--- src/rtl/mod20_run_ctrl.sv ---
// mod20_run_ctrl
// ----------------------------------------------------------------------------
// Run/pause/stop sequencer for the mod-20 counter datapath. It replaces the old
// free-running divided clock with a one-cycle count enable (cnt_tick) on the
// 50 MHz domain. It also handles button sequencing, count direction and tick-rate
// selection, plus an optional stop-at-target that reads the counter value back.
//
// Ports
//   clk_50M    in   system clock
//   reset      in   asynchronous, active-low reset
//   btn_start  in   async level; rising edge = start/resume command
//   btn_stop   in   async level; rising edge = pause/stop command
//   dir_sel    in   async; 1 = count up, 0 = count down
//   speed_sel  in   async; 1 = FAST_DIV, 0 = SLOW_DIV cycles per tick
//   target_en  in   enable stop-at-target
//   target     in   [4:0] target count value (>= MOD never matches)
//   count      in   [4:0] counter value fed back from the mod-20 counter
//   cnt_tick   out  one-cycle count enable
//   cnt_up     out  count direction, valid whenever cnt_tick=1
//   cnt_clr    out  one-cycle synchronous clear to the counter
//   state      out  [1:0] 00 IDLE, 01 RUN, 10 PAUSE, 11 DONE
//   done       out  high while in DONE (auto-reload build: one-cycle pulse)
//
// Build option
//   MOD20_RUN_CTRL_AUTORELOAD_EN: a target match clears the counter and keeps
//   running instead of entering DONE. done then pulses for the cycle in which
//   cnt_clr is high.
// ----------------------------------------------------------------------------
module mod20_run_ctrl #(
  parameter int unsigned FAST_DIV = 5000000,
  parameter int unsigned SLOW_DIV = 50000000,
  parameter int unsigned MOD      = 20
) (
  input  logic       clk_50M,
  input  logic       reset,
  input  logic       btn_start,
  input  logic       btn_stop,
  input  logic       dir_sel,
  input  logic       speed_sel,
  input  logic       target_en,
  input  logic [4:0] target,
  input  logic [4:0] count,
  output logic       cnt_tick,
  output logic       cnt_up,
  output logic       cnt_clr,
  output logic [1:0] state,
  output logic       done
);

  localparam int unsigned MAX_DIV = (FAST_DIV > SLOW_DIV) ? FAST_DIV : SLOW_DIV;
  localparam int unsigned PW      = (MAX_DIV > 1) ? $clog2(MAX_DIV) : 1;

  localparam logic [PW-1:0] FAST_LIM = PW'(FAST_DIV - 1);
  localparam logic [PW-1:0] SLOW_LIM = PW'(SLOW_DIV - 1);

  localparam logic [1:0] ST_IDLE  = 2'b00;
  localparam logic [1:0] ST_RUN   = 2'b01;
  localparam logic [1:0] ST_PAUSE = 2'b10;
  localparam logic [1:0] ST_DONE  = 2'b11;

  // Synchronizers: bit order {speed_sel, dir_sel, btn_stop, btn_start}
  logic [3:0] sync1_q;
  logic [3:0] sync2_q;
  logic [1:0] prev_q;    // previous synced {stop, start} for edge detection

  always_ff @(posedge clk_50M or negedge reset) begin
    if (!reset) begin
      sync1_q <= '0;
      sync2_q <= '0;
      prev_q  <= '0;
    end else begin
      sync1_q <= {speed_sel, dir_sel, btn_stop, btn_start};
      sync2_q <= sync1_q;
      prev_q  <= sync2_q[1:0];
    end
  end

  logic start_rise;
  logic stop_rise;
  logic dir_up_s;
  logic speed_fast_s;

  assign start_rise   = sync2_q[0] & ~prev_q[0];
  assign stop_rise    = sync2_q[1] & ~prev_q[1];
  assign dir_up_s     = sync2_q[2];
  assign speed_fast_s = sync2_q[3];

  logic [1:0]    state_q, state_d;
  logic [PW-1:0] presc_q, presc_d;
  logic          tick_q, tick_d;
  logic          clr_q, clr_d;
  logic          up_q;
  logic          done_q, done_d;
  logic          tick_d1_q;   // a tick went out last cycle: count is fresh now

  logic [PW-1:0] div_lim;
  logic          target_ok;
  logic          target_hit;

  // The compare is >= so a SLOW->FAST switch with a large prescaler value
  // fires on the next cycle instead of wrapping through the full range.
  assign div_lim    = speed_fast_s ? FAST_LIM : SLOW_LIM;
  assign target_ok  = (32'(target) < MOD);
  assign target_hit = tick_d1_q & target_en & target_ok & (count == target);

  always_comb begin
    state_d = state_q;
    presc_d = presc_q;
    tick_d  = 1'b0;
    clr_d   = 1'b0;
    done_d  = 1'b0;
    case (state_q)
      ST_IDLE: begin
        // A stop edge is meaningless here, and it also masks a coincident start.
        if (start_rise && !stop_rise) begin
          state_d = ST_RUN;
          clr_d   = 1'b1;
          presc_d = '0;
        end
      end
      ST_RUN: begin
        if (stop_rise) begin
          state_d = ST_PAUSE;           // prescaler held for resume
        end else if (target_hit) begin
`ifdef MOD20_RUN_CTRL_AUTORELOAD_EN
          clr_d   = 1'b1;
          presc_d = '0;
          done_d  = 1'b1;
`else
          state_d = ST_DONE;
`endif
        end else if (presc_q >= div_lim) begin
          tick_d  = 1'b1;
          presc_d = '0;
        end else begin
          presc_d = presc_q + PW'(1);
        end
      end
      ST_PAUSE: begin
        if (stop_rise) begin
          state_d = ST_IDLE;
          clr_d   = 1'b1;
          presc_d = '0;
        end else if (start_rise) begin
          state_d = ST_RUN;             // resume from held prescaler
        end
      end
      default: begin                    // ST_DONE
        if (stop_rise) begin
          state_d = ST_IDLE;
          clr_d   = 1'b1;
          presc_d = '0;
        end else if (start_rise) begin
          state_d = ST_RUN;
          clr_d   = 1'b1;
          presc_d = '0;
        end
      end
    endcase
`ifndef MOD20_RUN_CTRL_AUTORELOAD_EN
    done_d = (state_d == ST_DONE);
`endif
  end

  always_ff @(posedge clk_50M or negedge reset) begin
    if (!reset) begin
      state_q   <= ST_IDLE;
      presc_q   <= '0;
      tick_q    <= 1'b0;
      clr_q     <= 1'b0;
      up_q      <= 1'b1;
      done_q    <= 1'b0;
      tick_d1_q <= 1'b0;
    end else begin
      state_q   <= state_d;
      presc_q   <= presc_d;
      tick_q    <= tick_d;
      clr_q     <= clr_d;
      up_q      <= dir_up_s;
      done_q    <= done_d;
      tick_d1_q <= tick_q;
    end
  end

  assign cnt_tick = tick_q;
  assign cnt_clr  = clr_q;
  assign cnt_up   = up_q;
  assign state    = state_q;
  assign done     = done_q;

endmodule

--- config.mk ---
export PLATFORM = asap7
export DESIGN_NAME = mod20_run_ctrl
export DESIGN_NICKNAME = d
export VERILOG_FILES = /design/src/rtl/mod20_run_ctrl.sv
export SDC_FILE = /design/constraint.sdc
export NUM_CORES = 1
export LEC_CHECK = 0
export ABC_AREA = 0
export BUFFER_PORTS_ARGS = -buffer_cell BUFx2_ASAP7_75t_R
export CORE_MARGIN = 1
export CORE_UTILIZATION = 40
export CORNER = TC
export CTS_CLUSTER_DIAMETER = 10
export CTS_CLUSTER_SIZE = 30
export DETAILED_ROUTE_END_ITERATION = 8
export GPL_ROUTABILITY_DRIVEN = 0
export HOLD_SLACK_MARGIN = 5.0
export SYNTH_ARGS = -nofsm -noshare
export SYNTH_HDL_FRONTEND = slang
export SYNTH_SLANG_ARGS = --single-unit
--- constraint.sdc ---
# times in ps, capacitances in fF
create_clock -name clk_50M -period 480 [get_ports clk_50M]
set_input_delay 72 -clock clk_50M [delete_from_list [all_inputs] [get_ports clk_50M]]
set_output_delay 72 -clock clk_50M [all_outputs]
set_load 5 [all_outputs]
# ---- After elaboration in Yosys (flattened, before gate mapping)
# Cells that the tools add are included.
dict set report totals {
  regBits 43
  wordCells 57
  output_inout_bits 6
}
dict set report classes {
  n_reduce_logical 5
  mux 24
  add_sub_neg 1
  n_eq_ne 8
  order_cmp 2
  bitwise 7
}
# op count
set ops {}
lappend ops {{26-bit two-way mux} 8}
lappend ops {{26-bit one-hot mux with 3 select lines} 1}
lappend ops {{26-bit by 1-bit adder with 26-bit output, second input constant} 1}
lappend ops {{26-bit greater-or-equal comparator} 1}
lappend ops {{2-bit two-way mux} 5}
lappend ops {{1-bit two-way mux} 8}
lappend ops {{2-bit != test, second input constant} 4}
lappend ops {{1-bit AND} 5}
lappend ops {{5-bit == test} 1}
lappend ops {{5-bit < comparator, second input constant} 1}
lappend ops {{5-bit AND reduction} 1}
lappend ops {{2-bit == test, second input constant} 2}
lappend ops {{2-bit one-hot mux with 2 select lines} 1}
lappend ops {{4-bit nonzero test} 1}
lappend ops {{1-bit one-hot mux with 3 select lines} 1}
lappend ops {{2-bit by 1-bit == test with 1-bit output, second input constant} 1}
lappend ops {{2-bit zero test} 1}
lappend ops {{1-bit NOT} 2}
lappend ops {{1-bit logical AND} 1}
lappend ops {{1-bit zero test} 1}

# ---- Longest topological paths before layout
# Gate-level depths: netlist of the first run.
dict set report depth {
  depth_word 7
  ltp_mapped 9
  depth_no_buf 7
}

# ---- Least setup slack after synthesis of the first run
# OpenSTA, ideal clock, no wires.
dict set report synth_timing {
  path_kind {reg2reg}
  start {register presc_q[0]}
  end {register presc_q[25]}
  t_arrival_ps 412.4
  stages_incl_launch_ff 9
  required_ps 452.1
  setup_slack_ps 39.7
  cell_sequence {DFFASRHQNx1 > OR3x1 > OR5x1 > OR5x1 > OR2x2 > OR5x1 > BUFx3 > OR5x1 > AOI21x1}
}
dict set report synth_via {
  elab_chain_cells 5
  word_cells_on_any_way 6
}
# element line
set synth_rtl {}
lappend synth_rtl {{from (decl)} 89} ;# logic [PW-1:0] presc_q, presc_d;
lappend synth_rtl {{from (signal assigned)} 176} ;# presc_q <= presc_d;
lappend synth_rtl {{26-bit by 1-bit adder with 26-bit output or 26-bit greater-or-equal comparator (tied branches)} {136, 132}}
lappend synth_rtl {{26-bit two-way mux (*)} 132} ;# end else if (presc_q >= div_lim) begin
lappend synth_rtl {{26-bit two-way mux (*)} 124} ;# end else if (target_hit) begin
lappend synth_rtl {{26-bit two-way mux (*)} 122} ;# if (stop_rise) begin
lappend synth_rtl {{26-bit one-hot mux with 3 select lines (*)} 112} ;# case (state_q)
# Every way passes the cells marked *; elsewhere a longest branch is shown, timed or not. The select of a mux whose other input is x is not followed.
# A chain may end at the register's enable or synchronous reset.

# ---- Worst setup path in the final report of the first run
dict set report layout_timing {
  start {register presc_q[2]}
  end {register presc_q[25]}
}
# Same word-level chain as after synthesis.

==> results of run 1 <==
-- cells in the final DEF (no fill, tap or decap), types with 4 or more instances in the layout --
| master | netlist | layout |
|---|---|---|
| AND2x2 | 8 | 8 |
| AND3x1 | 10 | 10 |
| AO21x1 | 18 | 18 |
| AO22x1 | 4 | 4 |
| AO32x1 | 7 | 7 |
| AOI22x1 | 4 | 4 |
| BUFx2 | 11 | 29 |
| BUFx3 | 1 | 4 |
| DFFASRHQNx1 | 43 | 43 |
| INVx1 | 31 | 31 |
| NAND2x1 | 7 | 7 |
| NOR2x1 | 15 | 15 |
| OA211x2 | 7 | 7 |
| OAI21x1 | 14 | 14 |
| OR2x2 | 11 | 11 |
| OR3x1 | 17 | 17 |
| OR4x1 | 6 | 6 |
| OR5x1 | 6 | 6 |
| TIEHIx1 | 1 | 43 |
| XNOR2x2 | 4 | 4 |
-- path summary, 6_finish.rpt --
kind	end	startpoint	cells after the start
hold / removal	sync1_q[3]	speed_sel	1
setup / recovery	presc_q[25]	presc_q[2]	7
hold reg to reg	cnt_up	sync2_q[2]	1
setup reg to reg	presc_q[25]	presc_q[2]	7
min in group asynchronous	presc_q[25]	reset	1
max in group asynchronous	presc_q[8]	reset	2
-- logic make-up (layout without fill, tap and decap cells) --
kind of cell / after synthesis / count (layout)
AOI/OAI and AO/OA: 63 / 63
xor gates and xnor gates: 7 / 7
buffers and inverters: 43 / 65
DFF: 43 / 43
other: 1 / 43
and+or+nand+nor: 87 / 87
-- cell type report --
| class | instances | area [um2] |
|---|---|---|
| tie | 43 | 1.88 |
| multi-input combinational | 157 | 16.5 |
| fill | 466 | 44.6 |
| sequential | 43 | 16.3 |
| clock buffer | 8 | 0.714 |
| timing repair buffer | 26 | 1.95 |
| tap | 68 | 1.98 |
| inverter | 31 | 1.36 |
-- routing by layer --
metal  wire length (um)  share of wire
M2                  263           0.42
M3                  301           0.48
M4                   45          0.072
M5                   12          0.019
M6                    0              0
M7                    0              0
-- sequential cells by signal, indices dropped and copies added (netlist names) --
signal and cells:
presc_q 26, sync1_q 4, sync2_q 4, prev_q 2
state 2, cnt_clr 1, cnt_tick 1, cnt_up 1
done 1, tick_d1_q 1
-- stage by stage --
step                      power, mW  cell area [um2]  setup slack (ps)  hold slack [ps]   util
after global routing          0.176             40.6              24.5             5.48  0.477
final                         0.170             40.6              34.5             9.99  0.477
after global placement        0.116             39.9              41.6             46.7  0.468
after floorplan               0.106             36.9              39.7             45.3      -
after CTS                     0.171             40.6              33.6             8.96  0.477
after detailed placement      0.116             39.9              37.7             47.1  0.468
-- where the power goes --
| group | total [mW] | switching (mW) | internal (mW) |
|---|---|---|---|
| Clock | 0.0561 | 0.0328 | 0.0234 |
| Combinational | 0.0398 | 0.0257 | 0.0141 |
| Sequential | 0.0740 | 0.00274 | 0.0712 |
| Total | 0.170 | 0.0612 | 0.109 |
==> impl_metrics.toml, run 1 <==
[synth]
yosysTopAreaCell = "DFFASRHQNx1"
yosys.area_share.adder = 0
syn_avg_cell_area_um2 = 0.144
yosysWarnings = 1
synth-simple-area-share = 0.231
synth_flop_cell = "DFFASRHQNx1"
ys_top_cells_by_area = "DFFASRHQNx1, OAI21x1, AO21x1, OR3x1, INVx1"
synth_area_um2 = 35.1
synthesis.instances = 244
synth-compound-area-share = 0.206
synth.yosys.seq_area_share = 0.465
ys_types = 30
synthArstFlopShare = 1.00
yosys.area.top_type_share = 0.465
synth_comb_area_leader = "simple AND/OR/NAND/NOR gates"
synth_xor_area_frac = 0.0320
yosys-top-cells-count = "DFFASRHQNx1, INVx1, AO21x1, OR3x1, NOR2x1"
yosysMostFrequentCell = "DFFASRHQNx1"
synth_seq_cells = 43

[layout]
drive_above_1_share = 0.237
synthToLayoutAreaGrowth_pct = 16.0
diodes = 0
layout.nets = 324
final_cells = 376

[pwr]
power_density_nw_per_um2 = 4180
power.leakage_nw = 26.4
ir_worst_vdd_v = 0.00102

[setup_path]
path_cells = "OR3x1 > OR5x1 > OR5x1 > OR2x2 > OR5x1 > OR5x1 > AOI21x1"
startpoint_type = "register"
slowest_stage = "DFFASRHQNx1"
worstPathArrival_ps = 481
regToRegSetupSlack_ps = 35
cp_slowest_stage_delay_ps = 71
crit_family = "simple AND/OR/NAND/NOR gates"
crit_type = "register to register"
crit_top_cell = "OR5x1"
cp-end-kind = "register"
worstPathMaxFanout = 6
crit_required_ps = 515
worst-path-buf-inv = 0

[sta]
period_needed_ps = 445
fmaxAchievable_mhz = 2240
rsz0062_at_grt = "no"
hold_viol_final = 0
period_share = 0.928
tightestPinTransition_ps = 98.8
drv_slew = 0
maxSlewHeadroom = 0.691
setup_violations = 0
skew_ps = 5.82
setup_tns_ps = 0

[drt]
wire_per_inst_um = 1.66
wl_um = 623
drc = 0
vias = 2424
antenna_left = 0
drt_pass1_iterations = 3
drt-vias-per-instance = 6.45
initialDrtViolationCount = 57

[die]
core_um2 = 85.3
dieArea_um2 = 129
die_w_um = 11.4
rows = 34
start_util = 0.411
fp.dieH_um = 11.4
ioPinCount = 23

[clock_tree]
path_clk_slew_ps = 38
clk_path_buf_depth = 2
htreeDepth = 2
clock_latency_ps = 55
cts_resized = 0
numCtsBuffers = 5
cts_hold_buf = 0
cts_setup_buffers = 0
cts_tree = "done"
cts_sinks = 43
clockRootBuffer = "BUFx2"

[global_routing]
grt_max_degree = 24
grt-ovfl-total = 0
top_usage_layer = "M2"
m2_usage = 0.144
grt_util_m3 = 0.122
grt_pass1_wl_um = 1000
grt.total_usage = 0.0609
grt_pass1_vias = 2190
use_m4 = 0.0156

[run_status]
status = "finished clean"

[placed_design]
dp_hpwl_um = 465
placed_cells = 368
portBuffers = 22

[job]
drv_cap = 0

[hold_path]
hold_class = "input pin to register"
No activity file was read; power rests on OpenSTA's default activity.
==> run 2: changes to the inputs <==
==> constraint.sdc (replaced) <==
# times in ps, capacitances in fF
create_clock -name clk_50M -period 480 [get_ports clk_50M]
set_input_delay 96 -clock clk_50M [delete_from_list [all_inputs] [get_ports clk_50M]]
set_output_delay 96 -clock clk_50M [all_outputs]
set_load 5 [all_outputs]
==> impl_metrics.toml, run 2 (synthesis gave the netlist of run 1 again) <==
[layout]
regMostFlops = "presc_q"
layout_common_cells = "DFFASRHQNx1, TIEHIx1, INVx1"
largest_register_ffs = 26
final_area_um2 = 40.5
diodes = 0
synthToLayoutAreaGrowth_pct = 15.4
top_regs = "presc_q: 26 flops, sync1_q: 4 flops, sync2_q: 4 flops"
fill_cells = 476
layout.nets = 324
drive_above_1_share = 0.235
final_cells = 375

[setup_path]
crit_family = "simple AND/OR/NAND/NOR gates"
cp.depth = 7
regToRegSetupSlack_ps = 36
path_cells = "OR3x1 > OR5x1 > OR5x1 > OR2x2 > OR5x1 > OR5x1 > AOI21x1"
worstPathArrival_ps = 479
cp-end-kind = "register"
startpoint_type = "register"
reg2reg_depth = 7
endpoint = "presc_q[25]"
crit_top_cell = "OR5x1"
cp_slowest_stage_delay_ps = 72
worst-path-buf-inv = 0
r2r-end = "presc_q[25]"
crit_type = "register to register"
crit_required_ps = 516
worstSetupStartpoint = "presc_q[2]"
worstPathMaxFanout = 6
rr_startpoint = "presc_q[2]"
slowest_stage = "DFFASRHQNx1"

[pwr]
p_int_mw = 0.0979
p_sw_mw = 0.0626
total_power_mw = 0.160
power_density_nw_per_um2 = 3970
pwr-share-clk = 0.293
power.leakage_nw = 26.2
pwr-share-seq = 0.460
pwr-share-comb = 0.247
p_sw_frac = 0.390
ir_worst_vdd_v = 0.00110

[die]
dieArea_um2 = 129
rows = 34
start_util = 0.411
die_w_um = 11.4
fp.dieH_um = 11.4
core_um2 = 85.3
ioPinCount = 23

[drt]
antenna_left = 0
wl_um = 613
drt_pass1_iterations = 3
initialDrtViolationCount = 79
drt-vias-per-instance = 6.46
wire_per_inst_um = 1.63
drc = 0
vias = 2423

[sta]
setup_tns_ps = 0
hold_viol_final = 0
skew_ps = 5.40
period_share = 0.924
tightestPinTransition_ps = 99.6
period_needed_ps = 444
setup_violations = 0
fmaxAchievable_mhz = 2250
maxSlewHeadroom = 0.689
drv_slew = 0
rsz0062_at_grt = "no"

[global_routing]
grt_pass1_vias = 2163
grt-ovfl-total = 0
grt_pass1_wl_um = 1010
grt_max_degree = 24
grt.total_usage = 0.0617

[clock_tree]
cts_hold_buf = 0
numCtsBuffers = 5
htreeDepth = 2
clockRootBuffer = "BUFx2"
cts_resized = 0
clock_latency_ps = 55
cts_setup_buffers = 0
cts_tree = "done"
path_clk_slew_ps = 39
cts_sinks = 43
clk_path_buf_depth = 2

[run_status]
status = "finished clean"

[placed_design]
dp_hpwl_um = 461
dpl_cell_area_um2 = 39.9
placed_cells = 368
portBuffers = 22

[hold_path]
hold_class = "input pin to register"

[job]
drv_cap = 0
run 2: through the flow:
stage | utilization | setup WS [ps] | hold slack, ps
finish | 0.475 | 36.3 | 33.3
detailed placement | 0.468 | 40.5 | 47.0
CTS | 0.475 | 36.9 | 31.0
global placement | 0.468 | 43.7 | 46.8
floorplan | - | 39.7 | 46.6
global route | 0.475 | 24.5 | 27.3
run 2: worst min-delay path by stage:
stage,startpoint,to,slack (ps),depth (start not counted)
3_5_place_dp,sync2_q[2],cnt_up,47,1
2_1_floorplan,sync2_q[2],cnt_up,47,1
6_report,speed_sel,sync1_q[3],33,1
5_1_grt,speed_sel,sync1_q[3],27,1
4_1_cts,speed_sel,sync1_q[3],31,1
3_3_place_gp,sync1_q[0],sync2_q[0],47,1
run 2: power by group through the flow:
stage,Combinational [mW],Sequential [mW],Clock (mW)
after floorplan,0.0290,0.0769,0
after global placement,0.0397,0.0763,0
after detailed placement,0.0397,0.0764,0
after CTS,0.0398,0.0739,0.0486
after global routing,0.0419,0.0741,0.0515
final,0.0396,0.0739,0.0470
run 2: layer usage:
metal	part of all wire	vias to the layer above	wire length (um)	GRT usage
M6	0	0	0	0
M1	-	938	-	-
M5	0.021	0	13	0.0169
M3	0.48	114	295	0.121
M2	0.41	1359	249	0.147
M7	0	-	0	0
M4	0.088	12	54	0.0172
run 2: cell type report:
class	instances	area, um2	area share
Clock buffer	5	0.365	0.00901
Clock inverter	2	0.160	0.00396
Inverter	31	1.36	0.0335
Multi-Input combinational cell	157	16.5	0.407
Sequential cell	43	16.3	0.403
Tap cell	68	1.98	0.0490
Tie cell	43	1.88	0.0465
Timing Repair Buffer	26	1.95	0.0483
==> run 3: changes to the inputs <==
--- a/config.mk
+++ b/config.mk
@@ -15,6 +15,7 @@
 export DETAILED_ROUTE_END_ITERATION = 8
 export GPL_ROUTABILITY_DRIVEN = 0
 export HOLD_SLACK_MARGIN = 5.0
+export SETUP_SLACK_MARGIN = 40.0
 export SYNTH_ARGS = -nofsm -noshare
 export SYNTH_HDL_FRONTEND = slang
 export SYNTH_SLANG_ARGS = --single-unit
==> impl_metrics.toml, run 3 (synthesis gave the netlist of run 1 again) <==
[sta]
fmaxAchievable_mhz = 2390
hold_viol_final = 0
drv_slew = 0
setup_ws_ps = 62.3
setup_tns_ps = 0
rsz0062_at_grt = "no"
skew_ps = 6.38
maxSlewHeadroom = 0.725
tightestPinTransition_ps = 88.1
setup_violations = 0
period_share = 0.870
period_needed_ps = 418

[drt]
initialDrtViolationCount = 51
vias = 2398
wl_um = 616
antenna_left = 0
wl_m2_um = 251
route.m4.wl_um = 47
drt-vias-per-instance = 6.34
drc = 0
wire_per_inst_um = 1.63
wl_m3_um = 305
drt_pass1_iterations = 4

[pwr]
power.leakage_nw = 26.9
power_density_nw_per_um2 = 4230
ir_worst_vdd_v = 0.00130

[die]
core_um2 = 85.3
rows = 34
dieArea_um2 = 129
ioPinCount = 23
die_w_um = 11.4
fp.dieH_um = 11.4
start_util = 0.411

[setup_path]
startpoint_type = "register"
worstPathMaxFanout = 6
crit_required_ps = 516
worstPathArrival_ps = 454
cp-end-kind = "register"
crit_type = "register to register"

[global_routing]
grt.total_usage = 0.0624
grt_pass1_vias = 2256
grt_max_degree = 26
grt-ovfl-total = 0
grt_pass1_wl_um = 1030

[placed_design]
pre_cts_slack_ps = 62.9
dp_hpwl_um = 457
portBuffers = 22

[clock_tree]
clock_latency_ps = 55
cts_sinks = 43
numCtsBuffers = 5
clk_path_buf_depth = 2
clockRootBuffer = "BUFx2"
path_clk_slew_ps = 37
cts_resized = 0
cts_hold_buf = 0
cts_setup_buffers = 0
htreeDepth = 2
cts_tree = "done"

[layout]
regMostFlops = "presc_q"
layout_common_cells = "DFFASRHQNx1, TIEHIx1, INVx1"
diodes = 0
drive_above_1_share = 0.242
largest_register_ffs = 26
synthToLayoutAreaGrowth_pct = 16.7
top_regs = "presc_q: 26 flops, sync1_q: 4 flops, sync2_q: 4 flops"
layout.nets = 326
fill_cells = 464

[hold_path]
hold_class = "input pin to register"

[run_status]
status = "finished clean"

[job]
drv_cap = 0
## run 3: cell count changes in the layout (fill, tap and decap cells not counted)
cell / delta
INVx3: -1
INVx4: -1
BUFx8: +2
BUFx3: +2
BUFx2: +1
## run 3: where the power goes
group / switching, mW / total [mW] / internal [mW]
clock: 0.0326 / 0.0592 / 0.0266
sequential: 0.00276 / 0.0740 / 0.0712
combinational: 0.0255 / 0.0400 / 0.0145
## run 3: final cells by class
class                           count  area, um2  share of cell area
Clock buffer                        8      0.787              0.0193
Inverter                           31       1.36              0.0332
Multi-Input combinational cell    157       16.5               0.402
Sequential cell                    43       16.3               0.399
Tap cell                           68       1.98              0.0485
Tie cell                           43       1.88              0.0460
Timing Repair Buffer               28       2.13              0.0520
## run 3: path summary, 6_finish.rpt
check / start / endpoint / slack (ps) / cells after the start
max: presc_q[1] / presc_q[25] / 62 / 7
min: btn_stop / sync1_q[1] / 36 / 1
max reg2reg: presc_q[1] / presc_q[25] / 62 / 7
min reg2reg: sync1_q[0] / sync2_q[0] / 45 / 1
max in group asynchronous: reset / sync2_q[2] / 345 / 2
min in group asynchronous: reset / presc_q[24] / 42 / 1
## run 3: metrics by stage
| step | std cells | instance area (um2) | hold WS, ps | utilization | power [mW] |
|---|---|---|---|---|---|
| 3_5_place_dp | 370 | 40.1 | 46.9 | 0.470 | 0.117 |
| 4_1_cts | 378 | 40.9 | 33.1 | 0.480 | 0.175 |
| 5_1_grt | 378 | 40.9 | 29.3 | 0.480 | 0.180 |
| 6_report | 378 | 40.9 | 35.7 | 0.480 | 0.173 |
| 3_3_place_gp | 370 | 40.1 | 46.9 | 0.470 | 0.116 |
| 2_1_floorplan | 286 | 36.9 | 46.6 | - | 0.106 |
## run 3: critical path, cell delays in order, from the launching register on
cell         delay, ps
DFFASRHQNx1         71
OR3x1               36
OR5x1               62
OR5x1               59
OR2x2               30
OR5x1               67
OR5x1               58
AOI21x1             14
## run 3: per-layer routing
metal,up-vias,GRT usage,part of all wire
M1,943,-,-
M4,12,0.0172,0.076
M5,0,0.0162,0.019
M6,0,0,0
M3,94,0.126,0.50
M2,1349,0.144,0.41
M7,-,0,0
